--- config.mk ---
export PLATFORM = ihp-sg13g2
export DESIGN_NAME = mm_trans_axil_master
export DESIGN_NICKNAME = d
export VERILOG_FILES = /design/src/rtl/mm_trans_axil_master.sv
export SDC_FILE = /design/constraint.sdc
export NUM_CORES = 1
export LEC_CHECK = 0
export ABC_AREA = 1
export BUFFER_PORTS_ARGS = -buffer_cell sg13g2_buf_2
export CORE_MARGIN = 20
export CORE_UTILIZATION = 47
export DETAILED_ROUTE_END_ITERATION = 6
export GPL_TIMING_DRIVEN = 1
export PLACE_DENSITY = 0.88
export SLEW_MARGIN = 10
export SYNTH_ARGS = -nofsm -noshare
export SYNTH_HDL_FRONTEND = slang
export SYNTH_SLANG_ARGS = --single-unit
export TNS_END_PERCENT = 10
--- constraint.sdc ---
create_clock -name clk -period 2.8 [get_ports clk]
set_clock_uncertainty 0.15 [all_clocks]
set_input_delay 0.14 -clock clk [delete_from_list [all_inputs] [get_ports clk]]
set_output_delay 0.14 -clock clk [all_outputs]
set_load 0.01 [all_outputs]
--- src/rtl/mm_trans_axil_master.sv ---
// mm_trans_axil_master: replays packed MM records as single AXI-Lite accesses; define MM_RESP_CHK_EN to track non-OKAY responses
module mm_trans_axil_master #(
  parameter int C_S_AXI_ADDR_WDT = 32,
  parameter int C_S_AXI_DATA_WDT = 32,
  parameter int C_S_AXI_STRB_WDT = 4,
  parameter int C_MM_TRANS_WDT   = 80,
  parameter int C_ERR_CNT_WDT    = 16
) (
  input  logic                        clk,
  input  logic                        rst,
  input  logic [C_MM_TRANS_WDT-1:0]   trans_in_data,
  input  logic                        trans_in_valid,
  output logic                        trans_in_ready,
  output logic [C_S_AXI_DATA_WDT-1:0] rd_data,
  output logic                        rd_data_valid,
  input  logic                        rd_data_ready,
  output logic                        eob_pulse,
  output logic                        busy,
  output logic [C_S_AXI_ADDR_WDT-1:0] M_AXI_AWADDR,
  output logic [2:0]                  M_AXI_AWPROT,
  output logic                        M_AXI_AWVALID,
  input  logic                        M_AXI_AWREADY,
  output logic [C_S_AXI_DATA_WDT-1:0] M_AXI_WDATA,
  output logic [C_S_AXI_STRB_WDT-1:0] M_AXI_WSTRB,
  output logic                        M_AXI_WVALID,
  input  logic                        M_AXI_WREADY,
  input  logic [1:0]                  M_AXI_BRESP,
  input  logic                        M_AXI_BVALID,
  output logic                        M_AXI_BREADY,
  output logic [C_S_AXI_ADDR_WDT-1:0] M_AXI_ARADDR,
  output logic [2:0]                  M_AXI_ARPROT,
  output logic                        M_AXI_ARVALID,
  input  logic                        M_AXI_ARREADY,
  input  logic [C_S_AXI_DATA_WDT-1:0] M_AXI_RDATA,
  input  logic [1:0]                  M_AXI_RRESP,
  input  logic                        M_AXI_RVALID,
  output logic                        M_AXI_RREADY,
  output logic                        err_flag,
  output logic [C_ERR_CNT_WDT-1:0]    err_cnt
);
  localparam int ADDR_LSB = C_S_AXI_DATA_WDT + 8;
  typedef enum logic [2:0] {S_IDLE, S_WR_REQ, S_WR_RESP, S_RD_REQ, S_RD_RESP, S_RD_OUT} state_t;
  state_t                      r_state;
  logic                        r_in_ready, r_eob, r_busy;
  logic [C_S_AXI_ADDR_WDT-1:0] r_awaddr, r_araddr;
  logic [C_S_AXI_DATA_WDT-1:0] r_wdata, r_rd_data;
  logic [C_S_AXI_STRB_WDT-1:0] r_wstrb;
  logic                        r_awvalid, r_wvalid, r_bready, r_arvalid, r_rready, r_rd_valid;
  logic [7:0]                  w_dir;
  logic [C_S_AXI_ADDR_WDT-1:0] w_addr;
  logic [C_S_AXI_DATA_WDT-1:0] w_data;
  logic [C_S_AXI_STRB_WDT-1:0] w_strb;
  logic                        w_accept, w_eob, w_unused;
  assign w_dir    = trans_in_data[C_MM_TRANS_WDT-1 -: 8];
  assign w_addr   = trans_in_data[ADDR_LSB +: C_S_AXI_ADDR_WDT];
  assign w_data   = trans_in_data[8 +: C_S_AXI_DATA_WDT];
  assign w_strb   = trans_in_data[C_S_AXI_STRB_WDT-1:0];
  assign w_eob    = ~|trans_in_data;
  assign w_accept = trans_in_valid & r_in_ready;
  assign trans_in_ready = r_in_ready;
  assign eob_pulse      = r_eob;
  assign busy           = r_busy;
  assign rd_data        = r_rd_data;
  assign rd_data_valid  = r_rd_valid;
  assign M_AXI_AWADDR   = r_awaddr;
  assign M_AXI_AWPROT   = 3'b000;
  assign M_AXI_AWVALID  = r_awvalid;
  assign M_AXI_WDATA    = r_wdata;
  assign M_AXI_WSTRB    = r_wstrb;
  assign M_AXI_WVALID   = r_wvalid;
  assign M_AXI_BREADY   = r_bready;
  assign M_AXI_ARADDR   = r_araddr;
  assign M_AXI_ARPROT   = 3'b000;
  assign M_AXI_ARVALID  = r_arvalid;
  assign M_AXI_RREADY   = r_rready;
  // one-transaction-at-a-time sequencer; every output is a register so reset drops VALIDs immediately
  always_ff @(posedge clk or posedge rst) begin
    if (rst) begin
      r_state    <= S_IDLE;
      r_in_ready <= 1'b0;
      r_eob      <= 1'b0;
      r_busy     <= 1'b0;
      r_awaddr   <= '0;
      r_awvalid  <= 1'b0;
      r_wdata    <= '0;
      r_wstrb    <= '0;
      r_wvalid   <= 1'b0;
      r_bready   <= 1'b0;
      r_araddr   <= '0;
      r_arvalid  <= 1'b0;
      r_rready   <= 1'b0;
      r_rd_data  <= '0;
      r_rd_valid <= 1'b0;
    end else begin
      r_eob <= 1'b0;
      case (r_state)
        S_IDLE: begin
          if (w_accept & ~w_eob) begin
            r_in_ready <= 1'b0;
            r_busy     <= 1'b1;
            if (|w_dir) begin
              r_state   <= S_WR_REQ;
              r_awaddr  <= w_addr;
              r_awvalid <= 1'b1;
              r_wdata   <= w_data;
              r_wstrb   <= w_strb;
              r_wvalid  <= 1'b1;
            end else begin
              r_state   <= S_RD_REQ;
              r_araddr  <= w_addr;
              r_arvalid <= 1'b1;
            end
          end else begin
            r_in_ready <= 1'b1;
            r_eob      <= w_accept;
          end
        end
        S_WR_REQ: begin
          if (M_AXI_AWREADY) begin
            r_awvalid <= 1'b0;
            r_awaddr  <= '0;
          end
          if (M_AXI_WREADY) begin
            r_wvalid <= 1'b0;
            r_wdata  <= '0;
            r_wstrb  <= '0;
          end
          if ((~r_awvalid | M_AXI_AWREADY) & (~r_wvalid | M_AXI_WREADY)) begin
            r_state  <= S_WR_RESP;
            r_bready <= 1'b1;
          end
        end
        S_WR_RESP: begin
          if (M_AXI_BVALID) begin
            r_state    <= S_IDLE;
            r_bready   <= 1'b0;
            r_busy     <= 1'b0;
            r_in_ready <= 1'b1;
          end
        end
        S_RD_REQ: begin
          if (M_AXI_ARREADY) begin
            r_state   <= S_RD_RESP;
            r_arvalid <= 1'b0;
            r_araddr  <= '0;
            r_rready  <= 1'b1;
          end
        end
        S_RD_RESP: begin
          if (M_AXI_RVALID) begin
            r_state    <= S_RD_OUT;
            r_rready   <= 1'b0;
            r_rd_data  <= M_AXI_RDATA;
            r_rd_valid <= 1'b1;
          end
        end
        S_RD_OUT: begin
          if (rd_data_ready) begin
            r_state    <= S_IDLE;
            r_rd_valid <= 1'b0;
            r_busy     <= 1'b0;
            r_in_ready <= 1'b1;
          end
        end
        default: r_state <= S_IDLE;
      endcase
    end
  end
`ifdef MM_RESP_CHK_EN
  logic                     r_err_flag;
  logic [C_ERR_CNT_WDT-1:0] r_err_cnt;
  logic                     w_resp_err;
  assign w_unused   = ^trans_in_data[7:C_S_AXI_STRB_WDT];
  assign w_resp_err = (r_state == S_WR_RESP & M_AXI_BVALID & |M_AXI_BRESP) |
                      (r_state == S_RD_RESP & M_AXI_RVALID & |M_AXI_RRESP);
  assign err_flag   = r_err_flag;
  assign err_cnt    = r_err_cnt;
  // sticky error flag and saturating count of non-OKAY responses
  always_ff @(posedge clk or posedge rst) begin
    if (rst) begin
      r_err_flag <= 1'b0;
      r_err_cnt  <= '0;
    end else if (w_resp_err) begin
      r_err_flag <= 1'b1;
      r_err_cnt  <= &r_err_cnt ? r_err_cnt : r_err_cnt + C_ERR_CNT_WDT'(1);
    end
  end
`else
  assign w_unused = ^{trans_in_data[7:C_S_AXI_STRB_WDT], M_AXI_BRESP, M_AXI_RRESP};
  assign err_flag = 1'b0;
  assign err_cnt  = '0;
`endif
endmodule

==> flow_summary.toml, run 1 <==
[power_and_ir_drop]
p_per_area_mw_per_mm2 = 534
ir_worst_vdd_mv = 7.16
p_leak_nw = 760
total_power_mw = 10.3

[timing]
max_freq_mhz = 462
fanout_violations = 1
holdWs_ps = 45.4
max_slew_margin = 0.827
setup_viol = 0
slew_viol_final = 0
hold_violations = 0
period_minus_slack_ps = 2170
post-route-period-util = 0.774
fin_setup_tns_ps = 0
grt_setup_unrepaired = "no"
tightest_slew_ps = 435

[clocking]
cts_root_buf = "buf_8"
clk_latency_ps = 360
cts_tree = "done"
cts_buffer_depth = 3
clock_sinks = 144
cts_resized = 0
htreeDepth = 5
cts.clk_slew.worst_paths_ps = 30
cts_made_buffers = 49
post_cts.repair.setup_buffers = 0

[worst_setup_path]
required_ps = 2890
path_class = "flip-flop to flip-flop"
r2r_setup_slack_ps = 630
start_kind = "flip-flop"
r2r_start = "r_state[0]$_DFFE_PP0P_"
rr_endpoint = "r_state[2]$_DFFE_PP0P_"
path_max_fanout = 8
crit_start = "r_state[0]$_DFFE_PP0P_"
worst-path-stages = 8
cp_slowest_cell = "dlygate4sd3_1"
crit_arrival_ps = 2260
r2r_cells = 8
cpLargestDelayFamily = "buffers and inverters"
cp_num_buf_inv = 4
cp_cell_sequence = "inv_1 -> nor3_2 -> nand2b_1 -> buf_1 -> buf_1 -> nand2_1 -> nand2_1 -> dlygate4sd3_1"
critPathCaptureType = "flip-flop"
setup.worst_path.end = "r_state[2]$_DFFE_PP0P_"
slowest_delay_ps = 390

[global_routing]
grt_pass1_vias = 7494
antenna_found_initial = 0
grt.total_usage = 0.111
grt_first_pass_wirelength_mm = 56.0
grt_max_degree = 17
grt-ovfl-total = 0

[logic_synthesis]
netlist_top_cells_count = "nand2_1 (176), dfrbpq_1 (144), nor2_1 (108)"
synth_top_cells_by_area = "dfrbpq_1 (51%), nand2_1 (9.2%), nand4_1 (8.3%), nor2_1 (5.7%), nand2_2 (5.3%)"
yosysTopAreaCell = "dfrbpq_1"
ys_warn_count = 1
ys_ff_latch = 144
ys_types = 25
synth_top_cell_area_share = 0.510
yosys.cell_count.top_type = "nand2_1"
syn_area_sq_mm = 0.0138
syn_avg_cell_area_sq_um = 16.3
netlist_instances = 848
ys_seq_area_frac = 0.510
synthFlopType = "dfrbpq_1"

[placed_design]
place_hpwl_mm = 26.5
globalplace.congestion = 0.613
place_inst = 1142
place_area_sq_mm = 0.0159
port_buffers = 261

[cells_and_area]
finalInstanceArea_sq_mm = 0.0192
area_delta_synth_final_pct = 39.0
nNetsFinal = 1425
instances_no_fill = 1314
drive_above_1_share = 0.311
antenna_cells = 0

[run_status]
run_status = "finished, violations left"
violations = "fanout limit"

[floorplan]
pin_count = 289
die_h_um = 212
initial_core_util = 0.485
die_w_um = 212
design.die.area_sq_mm = 0.0447
n_tap_cell = 0
core_area_sq_mm = 0.0285
rows = 44

[hold_path]
hold_path.class = "input pin to flip-flop"

[detailed_routing]
ant_nets = 0
drc = 0
wl_mm = 38.4
dr.pass1.iters = 4
routed_via_density = 5.76
vias = 7564
wire_per_inst_um = 29.2
drt_iter0_markers = 472

[run]
drv_cap = 0
worst register-to-register path, delay by kind of cell (launching register included):
kind	cells	stage delay, ps
DFF	1	230
and+or+nand+nor	4	790
buffers and inverters	4	880
registers in the layout (all words and copies together), names as in the netlist:
name            flops
M_AXI_RREADY        1
M_AXI_BREADY        1
M_AXI_AWVALID       1
trans_in_ready      1
M_AXI_ARVALID       1
M_AXI_WDATA        32
r_state             3
M_AXI_WVALID        1
rd_data            32
eob_pulse           1
M_AXI_AWADDR       32
rd_data_valid       1
busy                1
M_AXI_WSTRB         4
M_AXI_ARADDR       32
cell families after synthesis:
kind of cell	count (synthesis)	share of synthesized area
other cells	1	0.000525
flops	144	0.510
simple gates	521	0.331
buf+inv	139	0.109
mux	32	0.0420
compound gates	11	0.00761
power by group:
group          switching (mW)  internal, mW
combinational            1.81          1.39
sequential              0.406          4.19
clock                   0.756          1.71
total                    2.97          7.28
worst min path at each step:
| stage | start | endpoint | slack [ps] | depth (start not counted) |
|---|---|---|---|---|
| final | M_AXI_WREADY | M_AXI_WDATA[30]$_DFFE_PP0P_ | 50 | 5 |
| after global routing | M_AXI_WREADY | M_AXI_WDATA[30]$_DFFE_PP0P_ | 40 | 5 |
| after CTS | M_AXI_WREADY | M_AXI_WDATA[30]$_DFFE_PP0P_ | 20 | 5 |
| after detailed placement | M_AXI_ARVALID$_DFFE_PP0P_ | M_AXI_ARVALID$_DFFE_PP0P_ | 130 | 2 |
| after global placement | M_AXI_ARADDR[22]$_DFFE_PP0P_ | M_AXI_ARADDR[22]$_DFFE_PP0P_ | 120 | 2 |
| after floorplan | trans_in_valid | eob_pulse$_DFF_PP0_ | 90 | 2 |
layout by cell type (no fill, tap or decap), drive strengths merged, types with 4 or more instances in the layout:
cell,instances
mux2,32
tielo,23
nor3,6
nor2,123
dfrbpq,144
nand2b,4
buf,409
nand3,8
nand2,243
inv,67
nand4,105
o21ai,6
nor2b,32
dlygate4sd3,107
final cells by class:
cell class	instances	area, sq um
Tie cell	23	167
Fill cell	1266	9280
Multi-Input combinational cell	564	5270
Clock buffer	49	1500
Clock inverter	16	87.1
Timing Repair Buffer	467	4840
Inverter	51	299
Sequential cell	144	7050
through the flow:
| stage | setup WS [ps] | utilization |
|---|---|---|
| finish | 634 | 0.674 |
| global placement | 767 | 0.557 |
| detailed placement | 745 | 0.557 |
| global route | 470 | 0.674 |
| CTS | 651 | 0.674 |
| floorplan | 1050 | - |
timing repair:
action / 4_1_cts / 5_1_grt
endpoints found under the setup margin: 0 / 0
hold endpoints to repair: 139 / 0
hold buffers: 107 / 0
metal layers:
layer | part of all wire | track usage | wire, um
Metal3 | 0.42 | 0.164 | 16200
Metal5 | 0 | 0 | 0
Metal4 | 0.050 | 0.00802 | 1910
Metal2 | 0.53 | 0.289 | 20200
Power figures use the tool's default switching activity.
==> inputs of run 2 (changes only) <==
--- a/config.mk
+++ b/config.mk
@@ -5,10 +5,10 @@
 export SDC_FILE = /design/constraint.sdc
 export NUM_CORES = 1
 export LEC_CHECK = 0
-export ABC_AREA = 1
+export ABC_AREA = 0
 export BUFFER_PORTS_ARGS = -buffer_cell sg13g2_buf_2
 export CORE_MARGIN = 20
-export CORE_UTILIZATION = 47
+export CORE_UTILIZATION = 45
 export DETAILED_ROUTE_END_ITERATION = 6
 export GPL_TIMING_DRIVEN = 1
 export PLACE_DENSITY = 0.88
==> constraint.sdc (replaced) <==
create_clock -name clk -period 1.95 [get_ports clk]
set_clock_uncertainty 0.15 [all_clocks]
set_input_delay 0.0975 -clock clk [delete_from_list [all_inputs] [get_ports clk]]
set_output_delay 0.0975 -clock clk [all_outputs]
set_load 0.01 [all_outputs]
==> run 2 against run 1 <==
The flow still finishes with violations (fanout limit). Critical path depth rose by 2. Clock power rose by 46%. Synthesized cell count fell by 29%. Largest power group unchanged.
==> flow_summary.toml, run 2 <==
[logic_synthesis]
netlist_instances = 603
ys_seq_area_frac = 0.601
yosysTopAreaCell = "dfrbpq_1"
syn_avg_cell_area_sq_um = 19.5
synth_top_cells_by_area = "dfrbpq_1 (60%), mux2_1 (10%), nand2_1 (9.0%), o21ai_1 (6.0%), buf_1 (3.0%)"
synth_top_cell_area_share = 0.601
ys_warn_count = 1
syn_area_sq_mm = 0.0117
ys_ff_latch = 144
netlist_top_cells_count = "nand2_1 (145), dfrbpq_1 (144), o21ai_1 (78)"
ys_types = 27
yosys.cell_count.top_type = "nand2_1"
synthFlopType = "dfrbpq_1"

[clocking]
clk_latency_ps = 370
cts.clk_slew.worst_paths_ps = 30
cts_buffer_depth = 3
cts_made_buffers = 49
clock_sinks = 144
cts_root_buf = "buf_8"
cts_tree = "done"
htreeDepth = 5

[detailed_routing]
wire_per_inst_um = 35.3
ant_nets = 0
drc = 0
dr.pass1.iters = 5
wl_mm = 38.4
routed_via_density = 5.96
vias = 6475
drt_iter0_markers = 518

[floorplan]
rows = 42
design.die.area_sq_mm = 0.0406
n_tap_cell = 0
pin_count = 289
core_area_sq_mm = 0.0256
initial_core_util = 0.458
die_h_um = 201
die_w_um = 201

[placed_design]
place_hpwl_mm = 25.1
globalplace.congestion = 0.601
place_ws_ps = -30.0
place_area_sq_mm = 0.0144
port_buffers = 261

[timing]
max_slew_margin = 0.829
holdWs_ps = 15.7
period_minus_slack_ps = 1850
setup_viol = 0
tightest_slew_ps = 428
post-route-period-util = 0.951
setup_slack_ps = 95.4
fin_setup_tns_ps = 0
slew_viol_final = 0
max_freq_mhz = 539
grt_setup_unrepaired = "no"
hold_violations = 0
fanout_violations = 1

[worst_setup_path]
cp_cell_sequence = "dlygate4sd3_1 -> buf_2 -> nor4_1 -> nand4_1 -> nor4_2 -> nand4_1 -> and3_1 -> buf_8 -> buf_8 -> mux2_1"
required_ps = 2050
setup.worst_path.end = "M_AXI_ARADDR[28]$_DFFE_PP0P_"
crit_start = "trans_in_data[10]"
path_max_fanout = 8
r2r_start = "r_state[1]$_DFFE_PP0P_"
crit_arrival_ps = 1960
rr_endpoint = "M_AXI_AWADDR[2]$_DFFE_PP0P_"
path_class = "input pin to flip-flop"
critPathCaptureType = "flip-flop"
start_kind = "input pin"
slowest_delay_ps = 400
cp_slowest_cell = "dlygate4sd3_1"
r2r_cells = 8
r2r_setup_slack_ps = 140
cpLargestDelayFamily = "simple AND/OR/NAND/NOR gates"
cp_num_buf_inv = 4
worst-path-stages = 10

[run_status]
run_status = "finished, violations left"
violations = "fanout limit"

[power_and_ir_drop]
power_switching_mw = 4.00
p_clk_frac = 0.251
p_seq_frac = 0.448
p_leak_nw = 675
ir_worst_vdd_mv = 19.7
p_per_area_mw_per_mm2 = 806
p_int_mw = 10.3
power_frac_comb = 0.301
swShare = 0.279

[cells_and_area]
antenna_cells = 0
layout_common_cells = "buf_2 (274), nand2_1 (145), dfrbpq_1 (144)"
final_common_cell = "buf_2"
area_delta_synth_final_pct = 51.5
drive_above_1_share = 0.310
finalInstanceArea_sq_mm = 0.0178
nNetsFinal = 1197

[global_routing]
grt_first_pass_wirelength_mm = 53.1
grt-ovfl-total = 0
grt_pass1_vias = 6345
grt_max_degree = 17
grt.total_usage = 0.122
antenna_found_initial = 0

[hold_path]
hold_path.class = "input pin to async pin"

[run]
drv_cap = 0
run 2: kinds of logic after synthesis:
kind of cell           count (synthesis)  synth area share
AOI/OAI and AO/OA                     90            0.0717
buffers and inverters                 70            0.0595
DFF                                  144             0.601
muxes                                 67             0.104
other                                  1          0.000618
and+or+nand+nor                      231             0.163
run 2: worst reg2reg max path, stage delays in order (launching register included):
cell and delay [ps]:
dfrbpq_1 240, nor3_2 130, nand3_1 260, and3_1 170, o21ai_1 180, buf_2 210, buf_1 170, nand2_1 110
o21ai_1 60
run 2: cell type report:
type / instances / area [sq um]
clock buffers: 49 / 1500
clock inverters: 16 / 87.1
fillers: 1074 / 7830
inverters: 8 / 45.4
multi-input cells: 388 / 3990
flip-flops and latches: 144 / 7050
tie cells: 23 / 167
repair buffers: 458 / 4930
run 2: worst min path at each step:
stage | cells after the start | to | slack, ps | startpoint
6_report | 3 | r_state[1]$_DFFE_PP0P_ | 20 | rst
5_1_grt | 3 | M_AXI_WDATA[22]$_DFFE_PP0P_ | 20 | rst
4_1_cts | 3 | r_state[0]$_DFFE_PP0P_ | 8 | rst
3_5_place_dp | 2 | M_AXI_ARVALID$_DFFE_PP0P_ | 120 | M_AXI_ARREADY
3_3_place_gp | 2 | M_AXI_ARVALID$_DFFE_PP0P_ | 120 | M_AXI_ARREADY
2_1_floorplan | 1 | M_AXI_ARVALID$_DFFE_PP0P_ | 20 | M_AXI_ARREADY
run 2: power by group through the flow:
| stage | clock network [mW] | logic [mW] | registers (mW) |
|---|---|---|---|
| floorplan | 0 | 1.96 | 6.54 |
| global placement | 0 | 3.90 | 6.32 |
| detailed placement | 0 | 4.00 | 6.36 |
| CTS | 3.55 | 4.18 | 6.35 |
| global route | 3.75 | 4.68 | 6.49 |
| finish | 3.60 | 4.32 | 6.42 |
run 2: stage by stage:
step,std cells,utilization,power [mW]
detailed placement,913,0.563,10.4
global placement,912,0.562,10.2
global route,1086,0.694,14.9
CTS,1086,0.694,14.1
finish,1086,0.694,14.3
floorplan,625,-,8.50
run 2: metal layers:
metal   GRT usage  up-vias  routed length (um)
Metal3      0.186      277               16800
Metal5          0        -                   7
Metal2      0.308     3123               19500
Metal1          -     3071                   -
Metal4    0.00894        4                2040
run 2: what timing repair did:
item                                    CTS  global route
resized for setup                         0             2
endpoints found under the hold margin   141             0
hold buffers                            108             0
endpoints found under the setup margin    0            38
setup buffers                             0             0
==> inputs of run 3 (changes only) <==
--- a/config.mk
+++ b/config.mk
@@ -12,6 +12,7 @@
 export DETAILED_ROUTE_END_ITERATION = 6
 export GPL_TIMING_DRIVEN = 1
 export PLACE_DENSITY = 0.88
+export SETUP_SLACK_MARGIN = 0.4
 export SLEW_MARGIN = 10
 export SYNTH_ARGS = -nofsm -noshare
 export SYNTH_HDL_FRONTEND = slang
==> run 3 against run 2 <==
The run still ends with fanout limit unresolved. Sequential power about the same. Non-clock buffer count up 12. Critical path depth down 2. Combinational power up 4%. Worst hold slack better by 27 ps. Via count up 0.80%. Final cell count up 1.1%. First-iteration DRC count down 13%. Final area up 0.73%. Flip-flop and latch count unchanged. Fmax up 19%. Wire length down 0.36%. Critical path type unchanged.
==> flow_summary.toml, run 3 (synthesized netlist as in run 2, its figures left out) <==
[timing]
tightest_slew_ps = 339
fin_setup_tns_ps = 0
post-route-period-util = 0.797
period_minus_slack_ps = 1550
hold_violations = 0
grt_setup_unrepaired = "yes"
slew_viol_final = 0
max_freq_mhz = 643
fanout_violations = 1
setup_viol = 0
max_slew_margin = 0.865

[clocking]
cts_root_buf = "buf_8"
cts_buffer_depth = 3
cts_tree = "done"
cts.clk_slew.worst_paths_ps = 30
cts_made_buffers = 49
clock_sinks = 144
clk_latency_ps = 360
htreeDepth = 5

[worst_setup_path]
r2r_start = "r_state[2]$_DFFE_PP0P_"
path_max_fanout = 7
r2r_setup_slack_ps = 440
crit_start = "trans_in_data[65]"
start_kind = "input pin"
crit_arrival_ps = 1650
setup.worst_path.end = "M_AXI_ARADDR[7]$_DFFE_PP0P_"
critPathCaptureType = "flip-flop"
r2r_cells = 8
path_class = "input pin to flip-flop"
rr_endpoint = "M_AXI_ARADDR[7]$_DFFE_PP0P_"
required_ps = 2040

[hold_path]
hold_path.class = "input pin to flip-flop"
hold-path-cell-count = 7

[global_routing]
grt.total_usage = 0.122
antenna_found_initial = 0
grt_first_pass_wirelength_mm = 53.6
grt_max_degree = 17
grt_pass1_vias = 6536
grt-ovfl-total = 0

[cells_and_area]
final_common_cell = "buf_2"
area_delta_synth_final_pct = 52.6
layout_common_cells = "buf_2 (279), nand2_1 (145), dfrbpq_1 (142)"
final_util = 0.699
drive_above_1_share = 0.318
n_fill_cell = 1037
finalInstanceArea_sq_mm = 0.0179
nNetsFinal = 1209
antenna_cells = 0

[floorplan]
pin_count = 289
die_w_um = 201
n_tap_cell = 0
initial_core_util = 0.458
core_area_sq_mm = 0.0256
rows = 42
die_h_um = 201
design.die.area_sq_mm = 0.0406

[power_and_ir_drop]
p_int_mw = 10.5
swShare = 0.278
total_power_mw = 14.5
ir_worst_vdd_mv = 12.4
power_switching_mw = 4.02
p_per_area_mw_per_mm2 = 809
p_seq_frac = 0.443
p_clk_frac = 0.247
power_frac_comb = 0.310
p_leak_nw = 677

[placed_design]
place_area_sq_mm = 0.0144
port_buffers = 261
place_hpwl_mm = 25.2
globalplace.congestion = 0.605

[detailed_routing]
vias = 6527
wl_mm = 38.2
dr.pass1.iters = 5
routed_via_density = 5.94
drt_iter0_markers = 449
wire_per_inst_um = 34.8
ant_nets = 0
drc = 0

[run_status]
run_status = "finished, violations left"
violations = "fanout limit"

[run]
drv_cap = 0
[run 3: cell types whose count changed in the layout (fill, tap and decap cells not counted), moves of 2 or more]
| cell | change |
|---|---|
| buf_2 | +5 |
| buf_4 | +2 |
| dfrbpq_1 | -2 |
| buf_1 | +4 |
| dfrbpq_2 | +2 |
[run 3: worst min path at each step]
stage	from	endpoint	slack (ps)
2_1_floorplan	M_AXI_ARREADY	M_AXI_ARVALID$_DFFE_PP0P_	20
3_3_place_gp	M_AXI_WDATA[17]$_DFFE_PP0P_	M_AXI_WDATA[17]$_DFFE_PP0P_	120
3_5_place_dp	M_AXI_ARVALID$_DFFE_PP0P_	M_AXI_ARVALID$_DFFE_PP0P_	130
4_1_cts	M_AXI_AWREADY	M_AXI_BREADY$_DFFE_PP0P_	30
5_1_grt	trans_in_data[5]	eob_pulse$_DFF_PP0_	60
6_report	trans_in_data[0]	eob_pulse$_DFF_PP0_	40
[run 3: repair_timing]
| action | 4_1_cts | 5_1_grt |
|---|---|---|
| setup buffers | 7 | 4 |
| cloned | 0 | 0 |
| hold buffers | 108 | 0 |
| pin swaps | 4 | 2 |
| endpoints found under the setup margin | 131 | 85 |
| gates resized for setup | 11 | 9 |
| hold endpoints to repair | 149 | 0 |
[run 3: metrics by stage]
stage | setup slack (ps) | instances | hold WS (ps)
2_1_floorplan | 331 | 625 | 19.3
3_3_place_gp | 11.1 | 914 | 119
3_5_place_dp | -23.1 | 914 | 126
4_1_cts | 375 | 1094 | 32.0
5_1_grt | 360 | 1098 | 55.5
6_report | 395 | 1098 | 42.7
[run 3: area by class of cell]
class                   instances  area (sq um)  area share
clock buffers                  49          1500      0.0840
clock inverters                16          87.1     0.00486
inverters                       8          50.8     0.00284
multi-input cells             388          3980       0.222
flip-flops and latches        144          7060       0.394
tie cells                      23           167     0.00932
repair buffers                470          5060       0.283
[run 3: worst max-delay path: stages]
cell           delay, ps
dlygate4sd3_1        370
buf_2                 90
nor4_1               180
and4_1               230
nand4_1              180
and3_2               230
buf_8                120
mux2_1               140
[run 3: routing by layer]
metal | up-vias | track usage | wire length (um)
Metal1 | 3088 | - | -
Metal2 | 3121 | 0.311 | 19500
Metal3 | 312 | 0.182 | 16300
Metal4 | 6 | 0.00982 | 2460
Metal5 | - | 0 | 61
[run 3: power by group through the flow]
| stage | sequential (mW) | combinational (mW) | clock, mW |
|---|---|---|---|
| finish | 6.41 | 4.49 | 3.58 |
| global route | 6.49 | 4.87 | 3.73 |
| CTS | 6.36 | 4.32 | 3.56 |
| detailed placement | 6.36 | 4.10 | 0 |
| global placement | 6.32 | 3.98 | 0 |
| floorplan | 6.53 | 1.96 | 0 |
